<file path="src/rtl/btn_arbiter_pkg.sv">
// Shared FSM encoding and the round-robin search used by btn_arbiter.
// Latency: n/a (types and a pure combinational function).
// Backpressure: n/a.
package btn_arbiter_pkg;

  typedef logic [0:0] state_t;
  localparam state_t ST_IDLE  = 1'b0;
  localparam state_t ST_OFFER = 1'b1;

  // First set bit of req at or after start, wrapping at n (n <= 32).
  // Returns start when req has no bit set below n.
  function automatic logic [31:0] rr_search(input logic [31:0] req,
                                            input logic [31:0] start,
                                            input logic [31:0] n);
    logic [31:0] idx;
    logic        found;
    rr_search = start;
    found     = 1'b0;
    for (int unsigned k = 0; k < 32; k++) begin
      if ((k < n) && !found) begin
        idx = start + k;
        if (idx >= n) idx = idx - n;
        if (((req >> idx) & 32'd1) != 32'd0) begin
          rr_search = idx;
          found     = 1'b1;
        end
      end
    end
  endfunction

endpackage

</file>
<file path="src/rtl/btn_arbiter_edge.sv">
// Single-channel rising-edge detector; previous-level register resets high.
// Latency: rise is combinational from d against the previous-cycle level.
// Backpressure: none; a level held through reset never produces a rise.
module edge_pulse (
  input  logic clk,
  input  logic rst_n,
  input  logic d,
  output logic rise
);

  logic q;

  // Remember last cycle's level; reset high so held buttons are ignored.
  always_ff @(posedge clk or negedge rst_n) begin
    if (!rst_n) q <= 1'b1;
    else        q <= d;
  end

  assign rise = d & ~q;

endmodule

</file>
<file path="src/rtl/btn_arbiter.sv">
// Round-robin scheduler of N button channels onto one valid/ready command port.
// Latency: press to pending 1 cycle, pending to offer 1 more; one command per 2 cycles.
// Backpressure: out_id held while out_ready low; repeat presses merge and pulse overrun.
module btn_arbiter
  import btn_arbiter_pkg::*;
#(
  parameter int N    = 4,
  parameter int ID_W = $clog2(N)
) (
  input  logic            clk,
  input  logic            rst_n,
  input  logic [N-1:0]    btn,
  output logic            out_valid,
  output logic [ID_W-1:0] out_id,
  input  logic            out_ready,
  output logic [N-1:0]    pending,
  output logic [N-1:0]    overrun
);

  logic [N-1:0]    rise;
  logic [N-1:0]    acc_vec;
  logic [N-1:0]    pend_nxt;
  logic [N-1:0]    ov_nxt;
  logic [ID_W-1:0] ptr;
  logic            acc;
  state_t          state;

  genvar g;
  generate
    for (g = 0; g < N; g++) begin : g_edge
      edge_pulse u_edge (
        .clk  (clk),
        .rst_n(rst_n),
        .d    (btn[g]),
        .rise (rise[g])
      );
    end
  endgenerate

  assign out_valid = (state == ST_OFFER);
  assign acc       = out_valid & out_ready;

  // Per-channel request update: a fresh press always leaves the bit set,
  // an accept without a press clears it, a press on a waiting bit is an overrun.
  always_comb begin
    acc_vec  = '0;
    pend_nxt = '0;
    ov_nxt   = '0;
    for (int i = 0; i < N; i++) begin
      acc_vec[i]  = acc && (out_id == ID_W'(i));
      pend_nxt[i] = rise[i] | (pending[i] & ~acc_vec[i]);
      ov_nxt[i]   = rise[i] & pending[i] & ~acc_vec[i];
    end
  end

  // Pending requests and the one-cycle overrun pulse.
  always_ff @(posedge clk or negedge rst_n) begin
    if (!rst_n) begin
      pending <= '0;
      overrun <= '0;
    end else begin
      pending <= pend_nxt;
      overrun <= ov_nxt;
    end
  end

  // Offer FSM: pick from registered pending only, advance ptr past the accepted id.
  always_ff @(posedge clk or negedge rst_n) begin
    if (!rst_n) begin
      state  <= ST_IDLE;
      out_id <= '0;
      ptr    <= '0;
    end else begin
      case (state)
        ST_IDLE: begin
          if (|pending) begin
            state  <= ST_OFFER;
            out_id <= ID_W'(rr_search(32'(pending), 32'(ptr), 32'(N)));
          end
        end
        ST_OFFER: begin
          if (out_ready) begin
            state <= ST_IDLE;
            ptr   <= (out_id == ID_W'(N - 1)) ? '0 : out_id + 1'b1;
          end
        end
        default: state <= ST_IDLE;
      endcase
    end
  end

endmodule
</file>
<file path="config.mk">
export PLATFORM = ihp-sg13g2
export DESIGN_NAME = btn_arbiter
export DESIGN_NICKNAME = d
export VERILOG_FILES = /design/src/rtl/btn_arbiter_pkg.sv /design/src/rtl/btn_arbiter_edge.sv /design/src/rtl/btn_arbiter.sv
export SDC_FILE = /design/constraint.sdc
export NUM_CORES = 1
export LEC_CHECK = 0
export ABC_AREA = 1
export BUFFER_PORTS_ARGS = -buffer_cell sg13g2_buf_1
export CELL_PAD_IN_SITES_DETAIL_PLACEMENT = 1
export CELL_PAD_IN_SITES_GLOBAL_PLACEMENT = 1
export CORE_AREA = 35 35 98 101
export CTS_CLUSTER_SIZE = 5
export DETAILED_ROUTE_END_ITERATION = 6
export DIE_AREA = 0 0 133 136
export HOLD_SLACK_MARGIN = 0.15
export PLACE_DENSITY = 0.82
export SLEW_MARGIN = 0
export SYNTH_ARGS = -nofsm -noshare
export SYNTH_HDL_FRONTEND = slang
export SYNTH_SLANG_ARGS = --single-unit
</file>
<file path="constraint.sdc">
create_clock -name clk -period 1.4 [get_ports clk]
set_clock_uncertainty 0.15 [all_clocks]
set_input_delay 0.28 -clock clk [delete_from_list [all_inputs] [get_ports clk]]
set_output_delay 0.28 -clock clk [all_outputs]
set_load 0.02 [all_outputs]
</file>
<file path="ihp-sg13g2_excerpts/config.mk">
# Some lines of ihp-sg13g2/config.mk
# The design's config.mk overrides what is set with ?=.
export DONT_USE_CELLS += \
sg13g2_lgcp_1 \
sg13g2_sighold \
sg13g2_slgcp_1 \
sg13g2_dfrbp_2
export CORE_MARGIN ?= 17.5
export PLACE_DENSITY ?= 0.65
export MIN_ROUTING_LAYER    ?= Metal2
export MAX_ROUTING_LAYER    ?= Metal5
</file>
<file path="ihp-sg13g2_excerpts/tech.lef">
# Some lines of ihp-sg13g2/lef/sg13g2_tech.lef
LAYER Metal1
  TYPE ROUTING ;
  DIRECTION HORIZONTAL ;
  PITCH 0.42 ;
  WIDTH 0.16 ;
END Metal1
LAYER Metal2
  TYPE ROUTING ;
  DIRECTION VERTICAL ;
  PITCH 0.48 ;
  WIDTH 0.20 ;
END Metal2
LAYER Metal3
  TYPE ROUTING ;
  DIRECTION HORIZONTAL ;
  PITCH 0.42 ;
  WIDTH 0.20 ;
END Metal3
LAYER Metal4
  TYPE ROUTING ;
  DIRECTION VERTICAL ;
  PITCH 0.48 ;
  WIDTH 0.20 ;
END Metal4
LAYER Metal5
  TYPE ROUTING ;
  DIRECTION HORIZONTAL ;
  PITCH 0.42 ;
  WIDTH 0.20 ;
END Metal5
# Some lines of ihp-sg13g2/lef/sg13g2_stdcell.lef
SITE CoreSite
  CLASS CORE ;
  SIZE 0.48 BY 3.78 ;
END CoreSite
</file>
<file path="ihp-sg13g2_excerpts/setRC.tcl">
# Some lines of ihp-sg13g2/setRC.tcl
# kohm/um and pF/um, for estimates until the routed wires are extracted.
set_layer_rc -layer Metal2 -resistance 2.53519E-03 -capacitance 1.69121E-04
set_layer_rc -layer Metal3 -resistance 1.54329E-03 -capacitance 1.82832E-04
set_layer_rc -layer Metal4 -resistance 6.31424E-04 -capacitance 1.66454E-04
set_layer_rc -layer Metal5 -resistance 6.84051E-04 -capacitance 8.57431E-05
set_wire_rc -signal -resistance 2.07259E-03 -capacitance 1.73072E-04
set_wire_rc -clock -resistance 2.48603E-03 -capacitance 1.44812E-04
</file>
<file path="ihp-sg13g2_excerpts/cells.lib">
/* Excerpt of the cell library that the flow read, with its values unchanged. It holds, for a
   selection of cell families, the type with the most total area after synthesis of run 1. It also
   covers part of the worst setup path after synthesis of run 1. Delay tables are given for some
   arcs of that path, cut to the rows and columns near its slews and loads. Of an arc's conditions,
   only those that set its delay on the path are kept. Everything else is left out. */
/* ihp-sg13g2/lib/sg13g2_stdcell_typ_1p20V_25C.lib */
library (sg13g2_stdcell_typ_1p20V_25C) {
  delay_model : table_lookup;
  capacitive_load_unit (1,pf);
  leakage_power_unit : "1pW";
  time_unit : "1ns";
  voltage_unit : "1V";
  nom_temperature : 25;
  nom_voltage : 1.2;
  operating_conditions (sg13g2_stdcell_typ_1p20V_25C) {
    process : 1;
    temperature : 25;
    voltage : 1.2;
  }
  lu_table_template (TIMING_DELAY_7x7ds1) {
    variable_1 : input_net_transition;
    variable_2 : total_output_net_capacitance;
  }
  cell (sg13g2_buf_16) {
    area : 45.36;
    pin (X) {
      direction : "output";
      function : "A";
      timing () {
        related_pin : "A";
        timing_sense : positive_unate;
        timing_type : combinational;
        cell_rise (TIMING_DELAY_7x7ds1) {
          index_1 ("0.0186, 0.0966");
          index_2 ("0.001, 0.3744");
          values ( \
            "0.0559696, 0.129942", \
            "0.09361, 0.168776" \
          );
        }
      }
    }
    pin (A) {
      direction : "input";
      capacitance : 0.0170499;
      rise_capacitance : 0.0173358;
      fall_capacitance : 0.016764;
    }
  }
  cell (sg13g2_dfrbpq_1) {
    area : 48.9888;
    cell_leakage_power : 510.516;
    pin (Q) {
      direction : "output";
      function : "IQ";
      timing () {
        related_pin : "CLK";
        timing_sense : non_unate;
        timing_type : rising_edge;
        cell_rise (TIMING_DELAY_7x7ds1) {
          index_1 ("0.0186, 0.0966, 0.174");
          index_2 ("0.001, 0.0234");
          values ( \
            "0.156312, 0.221556", \
            "0.193883, 0.259702", \
            "0.219552, 0.28525" \
          );
        }
      }
    }
    pin (CLK) {
      direction : "input";
      capacitance : 0.00276968;
      rise_capacitance : 0.00296935;
      fall_capacitance : 0.00253673;
    }
    pin (D) {
      direction : "input";
      capacitance : 0.00141962;
      rise_capacitance : 0.00140953;
      fall_capacitance : 0.00142972;
    }
    pin (RESET_B) {
      direction : "input";
      capacitance : 0.00508666;
      rise_capacitance : 0.00509659;
      fall_capacitance : 0.00507838;
    }
    ff (IQ,IQN) {
      clear : "RESET_B'";
      clocked_on : "CLK";
      next_state : "D";
    }
  }
  cell (sg13g2_inv_1) {
    area : 5.4432;
    cell_leakage_power : 63.0032;
    pin (Y) {
      direction : "output";
      function : "!(A)";
    }
    pin (A) {
      direction : "input";
      capacitance : 0.00286745;
      rise_capacitance : 0.0029192;
      fall_capacitance : 0.00281571;
    }
  }
  cell (sg13g2_nand2_1) {
    area : 7.2576;
    cell_leakage_power : 81.2456;
    pin (Y) {
      direction : "output";
      function : "!(A*B)";
      timing () {
        related_pin : "A";
        timing_sense : negative_unate;
        timing_type : combinational;
        cell_rise (TIMING_DELAY_7x7ds1) {
          index_1 ("0.0186, 0.0966");
          index_2 ("0.001, 0.0234");
          values ( \
            "0.022718, 0.0868603", \
            "0.0437056, 0.129513" \
          );
        }
      }
    }
    pin (A) {
      direction : "input";
      capacitance : 0.00288593;
      rise_capacitance : 0.00292764;
      fall_capacitance : 0.00284422;
    }
    pin (B) {
      direction : "input";
      capacitance : 0.00297812;
      rise_capacitance : 0.00309603;
      fall_capacitance : 0.0028602;
    }
  }
  cell (sg13g2_nand2_2) {
    area : 10.8864;
    pin (Y) {
      direction : "output";
      function : "!(A*B)";
      timing () {
        related_pin : "A";
        timing_sense : negative_unate;
        timing_type : combinational;
        cell_fall (TIMING_DELAY_7x7ds1) {
          index_1 ("0.0186, 0.0966");
          index_2 ("0.001, 0.0468");
          values ( \
            "0.027759, 0.128487", \
            "0.0486642, 0.169885" \
          );
        }
      }
    }
    pin (A) {
      direction : "input";
      capacitance : 0.00559162;
      rise_capacitance : 0.00568422;
      fall_capacitance : 0.00549903;
    }
    pin (B) {
      direction : "input";
      capacitance : 0.00571313;
      rise_capacitance : 0.00595231;
      fall_capacitance : 0.00547395;
    }
  }
  cell (sg13g2_nand3_1) {
    area : 9.072;
    pin (Y) {
      direction : "output";
      function : "!(A*B*C)";
      timing () {
        related_pin : "A";
        timing_sense : negative_unate;
        timing_type : combinational;
        cell_rise (TIMING_DELAY_7x7ds1) {
          index_1 ("0.0186, 0.0966");
          index_2 ("0.001, 0.0234");
          values ( \
            "0.0256186, 0.0893872", \
            "0.0492942, 0.132368" \
          );
        }
      }
      timing () {
        related_pin : "B";
        timing_sense : negative_unate;
        timing_type : combinational;
        cell_fall (TIMING_DELAY_7x7ds1) {
          index_1 ("0.0186, 0.0966");
          index_2 ("0.001, 0.0234");
          values ( \
            "0.0533148, 0.188643", \
            "0.0793009, 0.223065" \
          );
        }
      }
    }
    pin (A) {
      direction : "input";
      capacitance : 0.00287977;
      rise_capacitance : 0.00291574;
      fall_capacitance : 0.0028438;
    }
    pin (B) {
      direction : "input";
      capacitance : 0.00300949;
      rise_capacitance : 0.00311491;
      fall_capacitance : 0.00290407;
    }
    pin (C) {
      direction : "input";
      capacitance : 0.00297917;
      rise_capacitance : 0.00310025;
      fall_capacitance : 0.00285809;
    }
  }
  cell (sg13g2_xor2_1) {
    area : 14.5152;
    pin (X) {
      direction : "output";
      function : "(A^B)";
      timing () {
        related_pin : "A";
        timing_sense : positive_unate;
        timing_type : combinational;
        when : "!B";
        cell_rise (TIMING_DELAY_7x7ds1) {
          index_1 ("0.0186, 0.0966");
          index_2 ("0.001, 0.0234");
          values ( \
            "0.0718354, 0.20564", \
            "0.108702, 0.241829" \
          );
        }
      }
    }
    pin (A) {
      direction : "input";
      capacitance : 0.00574527;
      rise_capacitance : 0.00581365;
      fall_capacitance : 0.00567688;
    }
    pin (B) {
      direction : "input";
      capacitance : 0.00513561;
      rise_capacitance : 0.00521677;
      fall_capacitance : 0.00505445;
    }
  }
}
</file>
The excerpt's cells in the synthesized netlist of run 1
{"lib_cell": "dfrbpq_1", "count": 17, "area_um2": 832.8}
{"lib_cell": "nand2_1", "count": 22, "area_um2": 159.7}
{"lib_cell": "inv_1", "count": 16, "area_um2": 87.1}
{"lib_cell": "nand2_2", "count": 8, "area_um2": 87.1}
{"lib_cell": "nand3_1", "count": 6, "area_um2": 54.4}
{"lib_cell": "buf_16", "count": 1, "area_um2": 45.4}
{"lib_cell": "xor2_1", "count": 1, "area_um2": 14.5}
{"lib_cell": "types not in the excerpt (9)", "count": 26, "area_um2": 254.0}
{"lib_cell": "total", "count": 97, "area_um2": 1535.0}

Slew, load and delay along the worst setup path after synthesis of run 1
Ideal clock, no wire load.
{"block": "synth_path_start", "path_kind": "reg2reg", "launch_clock_arrival_ns": 0.0000}
{"lib_cell": "dfrbpq_1", "arc": "CLK -> Q", "edges": "rise -> rise", "input_transition_ns": 0.0000, "load_cap_pF": 0.0173, "arc_delay_ns": 0.1948}
{"lib_cell": "buf_16", "arc": "A -> X", "edges": "rise -> rise", "input_transition_ns": 0.0798, "load_cap_pF": 0.0523, "arc_delay_ns": 0.0958}
{"lib_cell": "xor2_1", "arc": "A -> X", "edges": "rise -> rise", "input_transition_ns": 0.0296, "load_cap_pF": 0.0059, "arc_delay_ns": 0.1060}
{"lib_cell": "nand2_1", "arc": "A -> Y", "edges": "rise -> fall", "input_transition_ns": 0.0769, "load_cap_pF": 0.0058, "arc_delay_ns": 0.0701}
{"lib_cell": "nand2_1", "arc": "A -> Y", "edges": "fall -> rise", "input_transition_ns": 0.0547, "load_cap_pF": 0.0057, "arc_delay_ns": 0.0480}
{"lib_cell": "nand2_2", "arc": "A -> Y", "edges": "rise -> fall", "input_transition_ns": 0.0408, "load_cap_pF": 0.0083, "arc_delay_ns": 0.0508}
{"lib_cell": "nand3_1", "arc": "A -> Y", "edges": "fall -> rise", "input_transition_ns": 0.0410, "load_cap_pF": 0.0031, "arc_delay_ns": 0.0390}
{"lib_cell": "nand3_1", "arc": "B -> Y", "edges": "rise -> fall", "input_transition_ns": 0.0342, "load_cap_pF": 0.0028, "arc_delay_ns": 0.0698}
{"lib_cell": "nand2_1", "arc": "A -> Y", "edges": "fall -> rise", "input_transition_ns": 0.0540, "load_cap_pF": 0.0014, "arc_delay_ns": 0.0336}
{"block": "synth_path_end", "arrival_time_ns": 0.7078, "required_ns": 1.1324, "setup_slack_ns": 0.4246}

==> key figures, run 1 <==
Yosys
  – Yosys Warn Count: 1
  – Seq/Total Area, Yosys: 0.543
  – Mux contribution to synthesized area: 0
  – Netlist Area Pre-Place: between 0.0015 and 0.002 mm²
  – Xor/xnor share of the synthesized area: 0.0189
  – Syn Inst Count: 97
  – FF+latch count, synth: 17
  – Cell taking the most area after synthesis: dfrbpq_1
  – Compound-Gate Fraction of Synth Area: 0.0650
  – Simple-gate share of the synthesized area: 0.275
  – Largest cells by area after synthesis: dfrbpq_1 54%, nand2_1 10%, inv_1 5.7%
  – Distinct cells, synth: 16
  – Ys flop type: dfrbpq_1
  – Syn nets: 104
  – Area share of the largest cell type after synthesis: 0.543
  – Largest family of logic cells by synthesized area: simple AND/OR/NAND/NOR gates
  – Syn avg cell area: ~16 µm²

Routing
  – Via-per-instance ratio: about 5.2
  – Routed WL: approximately 3.2 mm
  – Metal3 WL post-DR: about 1.3 mm
  – DR vias: 687
  – Wire per inst: roughly 24 µm
  – Pre-antenna DRT Iters: 4
  – First DRT Iteration DRCs: 40
  – Post-route ant nets: 0
  – DRC viols: 0
  – Post-route Metal2 wirelength: 1.88 mm
  – Routed wl Metal4: approximately 42 µm

Layout
  – Commonest cells after routing, fill and taps aside: 22 x nand2_1, 20 x buf_1, 19 x inv_1
  – Finished Layout Cells: 131
  – # diodes: 0
  – Synth-to-Final Area Change: 18.0%
  – Final Util: 0.476
  – Commonest non-fill, non-tap cell in the layout: nand2_1
  – Layout Nets: between 100 and 150
  – Share of cells above drive strength 1: 0.115

Worst setup path
  – Worst-path cell chain: xor2_1 -> nand2_1 -> nand2_1 -> nand2_2 -> nand2_2 -> nand2_2 -> nand3_1 -> nand2_1
  – Worst Path Arrival: 1130 ps
  – R2r setup slk: 190 ps
  – Worst Setup Path Type: reg2reg
  – Crit-path slowest cell: dfrbpq_1
  – R2R Path End: out_id[0]$_DFFE_PN0P_
  – Crit-path max FO: 8
  – Startpoint Class: flop
  – Worst reg2reg path startpoint: ptr[0]$_DFFE_PN0P_
  – WP data required: 1320 ps
  – Worst reg-to-reg path cell count: 8
  – Worst path max stage delay: around 350 ps
  – Crit. End Element: flop

Place
  – PortBufs: 17
  – Dpl cells: 116
  – RePlAce Congestion: a little under 0.5
  – Post-DP HPWL: about 2.5 mm

STA
  – Setup TNS: 0 ps
  – Final min period: 1210 ps
  – Min Hold Slack: about 150 ps
  – Crit share post-route: 0.864
  – FMAX: 827 MHz
  – Final setup viols: 0
  – RSZ-0062 raised after global routing: false
  – Slew @ Worst Pin: 265 ps
  – Max-fanout violation count: 0
  – Final Max Slew Viols: 0
  – Final Hold Fails: 0
  – Max-slew headroom: 0.894

Global routing
  – GRT Residual Overflow: 0
  – Vias in the first global route: 742
  – Largest net degree at the start of global routing: 9
  – First-pass GRT wire length: 4.88 mm
  – Total GRT Usage: 0.0250
  – Initial antenna violation count: 0

CTS
  – Root Buffer: buf_2
  – Clk buf depth: 2
  – Clock transition at path regs: 50 ps
  – Setup Buffers After CTS: 0
  – Clock sink count: 17
  – Total CTS buffers: 5
  – TritonCTS clock tree: done
  – H-tree level count: 2
  – Worst skew pair latency: ~190 ps

Floorplan
  – # rows: 16
  – Die Width: 133 µm
  – Die area: 0.0181 mm²
  – Initial Util: 0.404
  – Core Area: 0.00380 mm²
  – Tap Cells: 0
  – Io pins: 18
  – Die Span Y: ~140 µm

Flow run
  – Maxcap violations: 0

Pwr
  – P_leak: approximately 120 nW
  – Tot Pwr: 1.61 mW
  – Maximum VDD drop: about 14000 µV
  – PD cells: 888 mW/mm²

Hold path
  – Hold endpoint: overrun[2]$_DFF_PN0_
  – Hold Path Class: reg2reg
  – Hold_sp: g_edge[2].u_edge.q$_DFF_PN1_
  – Cell count of the worst hold path: 2

Status
  – Outcome: complete, no violations
layer usage:
metal   vias up  share of wire  GRT usage
Metal5        -              0          0
Metal2      292           0.59     0.0672
Metal3       12           0.40     0.0363
Metal1      383              -          -
Metal4        0          0.013          0
worst max-delay path, delay by kind of cell (launching register included):
kind,cells,cell delay (ps)
AND/OR/NAND/NOR,7,400
flip-flops,1,350
XOR/XNOR,1,190
kinds of logic after synthesis:
logic type,Yosys count
AO/OA/AOI/OAI,11
XOR/XNOR,2
buffers and inverters,18
flip-flops,17
AND/OR/NAND/NOR,49
flip-flops by register name, summed over array words and instances, names as in the netlist:
name	count
out_id	2
pending	4
g_edge.u_edge.q	4
out_valid	1
ptr	2
overrun	4
cells in the mapped netlist (2+ instances only):
library cell	number
inv_1	16
nand3_1	6
nor3_1	5
nor2_1	5
nand2_1	22
nand2_2	8
a21oi_1	2
o21ai_1	9
dfrbpq_1	17
cell type report:
cell class                 instances  area (µm²)
timing repair buffer              27         259
inverter                          17         105
multi-input combinational         62         552
clock buffer                       5        45.4
clock inverter                     3        16.3
sequential                        17         833
fill                             276        1990
per-stage QoR:
stage                     instance area, µm²  setup slack (ps)
final                                   1810               191
after global routing                    1810               120
after CTS                               1810               176
after detailed placement                1630               206
after global placement                  1630               256
after floorplan                         1530               425
where the power goes:
part           internal [mW]  switching, mW
clock                 0.0772          0.107
sequential             0.799          0.113
combinational          0.190          0.321
total                   1.07          0.541
timing repair:
| item | in CTS | in global routing |
|---|---|---|
| hold buffers | 7 | 0 |
| hold endpoints to repair | 11 | 0 |
| resized for setup | 0 | 0 |
worst max-delay path by stage:
| stage | cells past startpoint | slack [ps] | start | to |
|---|---|---|---|---|
| after floorplan | 8 | 420 | ptr[0]$_DFFE_PN0P_ | out_id[0]$_DFFE_PN0P_ |
| after global placement | 8 | 260 | ptr[0]$_DFFE_PN0P_ | out_id[0]$_DFFE_PN0P_ |
| after detailed placement | 8 | 210 | ptr[0]$_DFFE_PN0P_ | out_id[0]$_DFFE_PN0P_ |
| after CTS | 8 | 180 | ptr[0]$_DFFE_PN0P_ | out_id[0]$_DFFE_PN0P_ |
| after global routing | 8 | 120 | ptr[0]$_DFFE_PN0P_ | out_id[0]$_DFFE_PN0P_ |
| final | 8 | 190 | ptr[0]$_DFFE_PN0P_ | out_id[0]$_DFFE_PN0P_ |
Note: power is estimated with default switching activity, not from simulation.
==> run 2: changes to the inputs <==
--- a/config.mk
+++ b/config.mk
@@ -6,15 +6,14 @@
 export NUM_CORES = 1
 export LEC_CHECK = 0
 export ABC_AREA = 1
-export BUFFER_PORTS_ARGS = -buffer_cell sg13g2_buf_1
-export CELL_PAD_IN_SITES_DETAIL_PLACEMENT = 1
-export CELL_PAD_IN_SITES_GLOBAL_PLACEMENT = 1
 export CORE_AREA = 35 35 98 101
 export CTS_CLUSTER_SIZE = 5
 export DETAILED_ROUTE_END_ITERATION = 6
 export DIE_AREA = 0 0 133 136
+export DONT_BUFFER_PORTS = 1
 export HOLD_SLACK_MARGIN = 0.15
-export PLACE_DENSITY = 0.82
+export PLACE_DENSITY = 0.62
+export SKIP_LAST_GASP = 1
 export SLEW_MARGIN = 0
 export SYNTH_ARGS = -nofsm -noshare
 export SYNTH_HDL_FRONTEND = slang
==> run 2 against run 1 <==
  * Via count fell by 5.8%
  * Flip-flop and latch count stayed put
  * Critical path type unchanged
  * Critical path depth did not move
==> key figures, run 2 (synthesis results as in run 1) <==
Status
  – Outcome: complete, no violations

Floorplan
  – Io pins: 18 (unchanged)
  – Initial Util: 0.404 (unchanged)
  – Core Area: 0.00380 mm² (unchanged)
  – Die Span Y: 136 µm (unchanged)
  – Tap Cells: 0 (unchanged)
  – Die Width: 133 µm (unchanged)
  – Die area: 0.0181 mm² (unchanged)
  – # rows: 16 (unchanged)

Hold path
  – Hold Path Class: in2reg
  – Hold_sp: out_ready

CTS
  – Root Buffer: buf_2
  – Setup Buffers After CTS: 0 (unchanged)
  – Clk buf depth: 2 (unchanged)
  – TritonCTS clock tree: done
  – Clock sink count: 17 (unchanged)
  – CTS hold repair buffers: 9 (+2)
  – Post-CTS sizing: 0 (unchanged)
  – Total CTS buffers: 5 (unchanged)
  – H-tree level count: 2 (unchanged)
  – Worst skew pair latency: 190 ps (about the same)
  – Clock transition at path regs: 60 ps (about the same)

Layout
  – Synth-to-Final Area Change: 12.1%
  – Share of cells above drive strength 1: 0.129 (+0.0148)
  – Commonest non-fill, non-tap cell in the layout: nand2_1
  – Multi-input gate area: 552 µm² (unchanged)
  – Number of fillers in the final layout: 222 (-20%)
  – # diodes: 0 (unchanged)
  – Final instance area: 0.00172 mm² (-5.0%)
  – Largest registers: g_edge.u_edge.q (4), overrun (4), pending (4)
  – Layout Nets: 122 (-11%)
  – Register area: 833 µm² (unchanged)
  – Commonest cells after routing, fill and taps aside: 22 x nand2_1, 19 x inv_1, 17 x dfrbpq_1

Worst setup path
  – Crit-path max FO: 8 (unchanged)
  – Crit path from: ptr[0]$_DFFE_PN0P_
  – Crit. End Element: flop
  – Worst Setup Path Type: reg2reg
  – Worst Path Arrival: 1070 ps (-60 ps)
  – Startpoint Class: flop
  – Worst reg2reg path startpoint: ptr[0]$_DFFE_PN0P_
  – WP data required: 1310 ps (about the same)

Place
  – RePlAce Congestion: 0.494 (+0.10%)
  – PortBufs: 0 (-17)
  – Dpl cell area: 0.00150 mm² (-8.4%)

Global routing
  – GRT Residual Overflow: 0 (unchanged)
  – Metal4 usage: 0 (unchanged)
  – Metal3 Use GR: 0.0330 (-0.00332)
  – Total GRT Usage: 0.0215 (-0.00349)
  – GR Util Metal2: 0.0555 (-0.0117)
  – Vias in the first global route: 626 (-16%)
  – Initial antenna violation count: 0 (unchanged)
  – Largest net degree at the start of global routing: 18 (+9)
  – First-pass GRT wire length: 4.10 mm (-16%)
  – Global route hottest layer: Metal2

STA
  – Crit share post-route: 0.827 (-0.0365)
  – Final setup viols: 0 (unchanged)
  – Slew @ Worst Pin: 250 ps (-15.1 ps)
  – Final Max Slew Viols: 0 (unchanged)
  – Final Hold Fails: 0 (unchanged)
  – FMAX: 864 MHz (+4.4%)
  – Final min period: 1160 ps (-51.1 ps)
  – Max-slew headroom: 0.900 (+0.00601)
  – Max-fanout violation count: 0 (unchanged)
  – Setup TNS: 0 ps (unchanged)
  – RSZ-0062 raised after global routing: false

Pwr
  – PD cells: 905 mW/mm² (+1.8%)
  – Maximum VDD drop: 7550 µV (-48%)
  – P_leak: 141 nW (+17%)

Routing
  – Routed WL: 2.74 mm (-14%)
  – Post-route ant nets: 0 (unchanged)
  – Via-per-instance ratio: 5.58 (+6.4%)
  – Metal3 WL post-DR: 1.14 mm (-10%)
  – Wire per inst: 23.6 µm (-3.4%)
  – Pre-antenna DRT Iters: 4 (unchanged)
  – Routed wl Metal4: 20 µm (-52%)
  – First DRT Iteration DRCs: 19 (-53%)
  – Post-route Metal2 wirelength: 1.57 mm (-16%)
  – DRC viols: 0 (unchanged)
  – DR vias: 647 (-5.8%)

Flow run
  – Maxcap violations: 0 (unchanged)
[run 2: area by class of cell]
class                      count  area share
clock buffer                   5      0.0264
clock inverter                 3     0.00949
inverter                      17      0.0612
multi-input combinational     62       0.321
sequential                    17       0.484
timing repair buffer          12      0.0981
[run 2: through the flow]
stage | instances | worst slack, ps | power [mW] | utilization | hold WS, ps
floorplan | 97 | 425 | 1.29 | - | 109
global route | 116 | 179 | 1.65 | 0.452 | 187
detailed placement | 97 | 273 | 1.36 | 0.394 | 120
finish | 116 | 242 | 1.56 | 0.452 | 182
global placement | 97 | 285 | 1.34 | 0.394 | 116
CTS | 114 | 225 | 1.57 | 0.448 | 181
[run 2: per-layer routing]
layer / part of all wire / vias to the layer above
Metal1: - / 352
Metal4: 0.0073 / 0
Metal5: 0 / -
Metal3: 0.42 / 2
Metal2: 0.57 / 293
[run 2: worst max-delay path, stage by stage (launching register included)]
cell and delay [ps]:
dfrbpq_1 350, inv_8 60, nand2_2 40, nand2_2 80
o21ai_1 110, nand3_1 90, nand2_1 50, a21oi_1 40
nor2_1 60
[run 2: path summary, 6_finish.rpt]
kind / endpoint / slack [ps] / cells after the start
setup / recovery: out_id[1]$_DFFE_PN0P_ / 240 / 8
hold / removal: ptr[1]$_DFFE_PN0P_ / 180 / 3
setup reg to reg: out_id[1]$_DFFE_PN0P_ / 240 / 8
hold reg to reg: out_id[0]$_DFFE_PN0P_ / 260 / 2
max in group asynchronous: out_id[1]$_DFFE_PN0P_ / 370 / 2
min in group asynchronous: ptr[1]$_DFFE_PN0P_ / 430 / 1
[run 2: report_power, final]
group / total, mW / switching, mW / internal [mW]
Clock: 0.189 / 0.111 / 0.0773
Combinational: 0.392 / 0.227 / 0.165
Sequential: 0.975 / 0.176 / 0.799
Total: 1.56 / 0.514 / 1.04
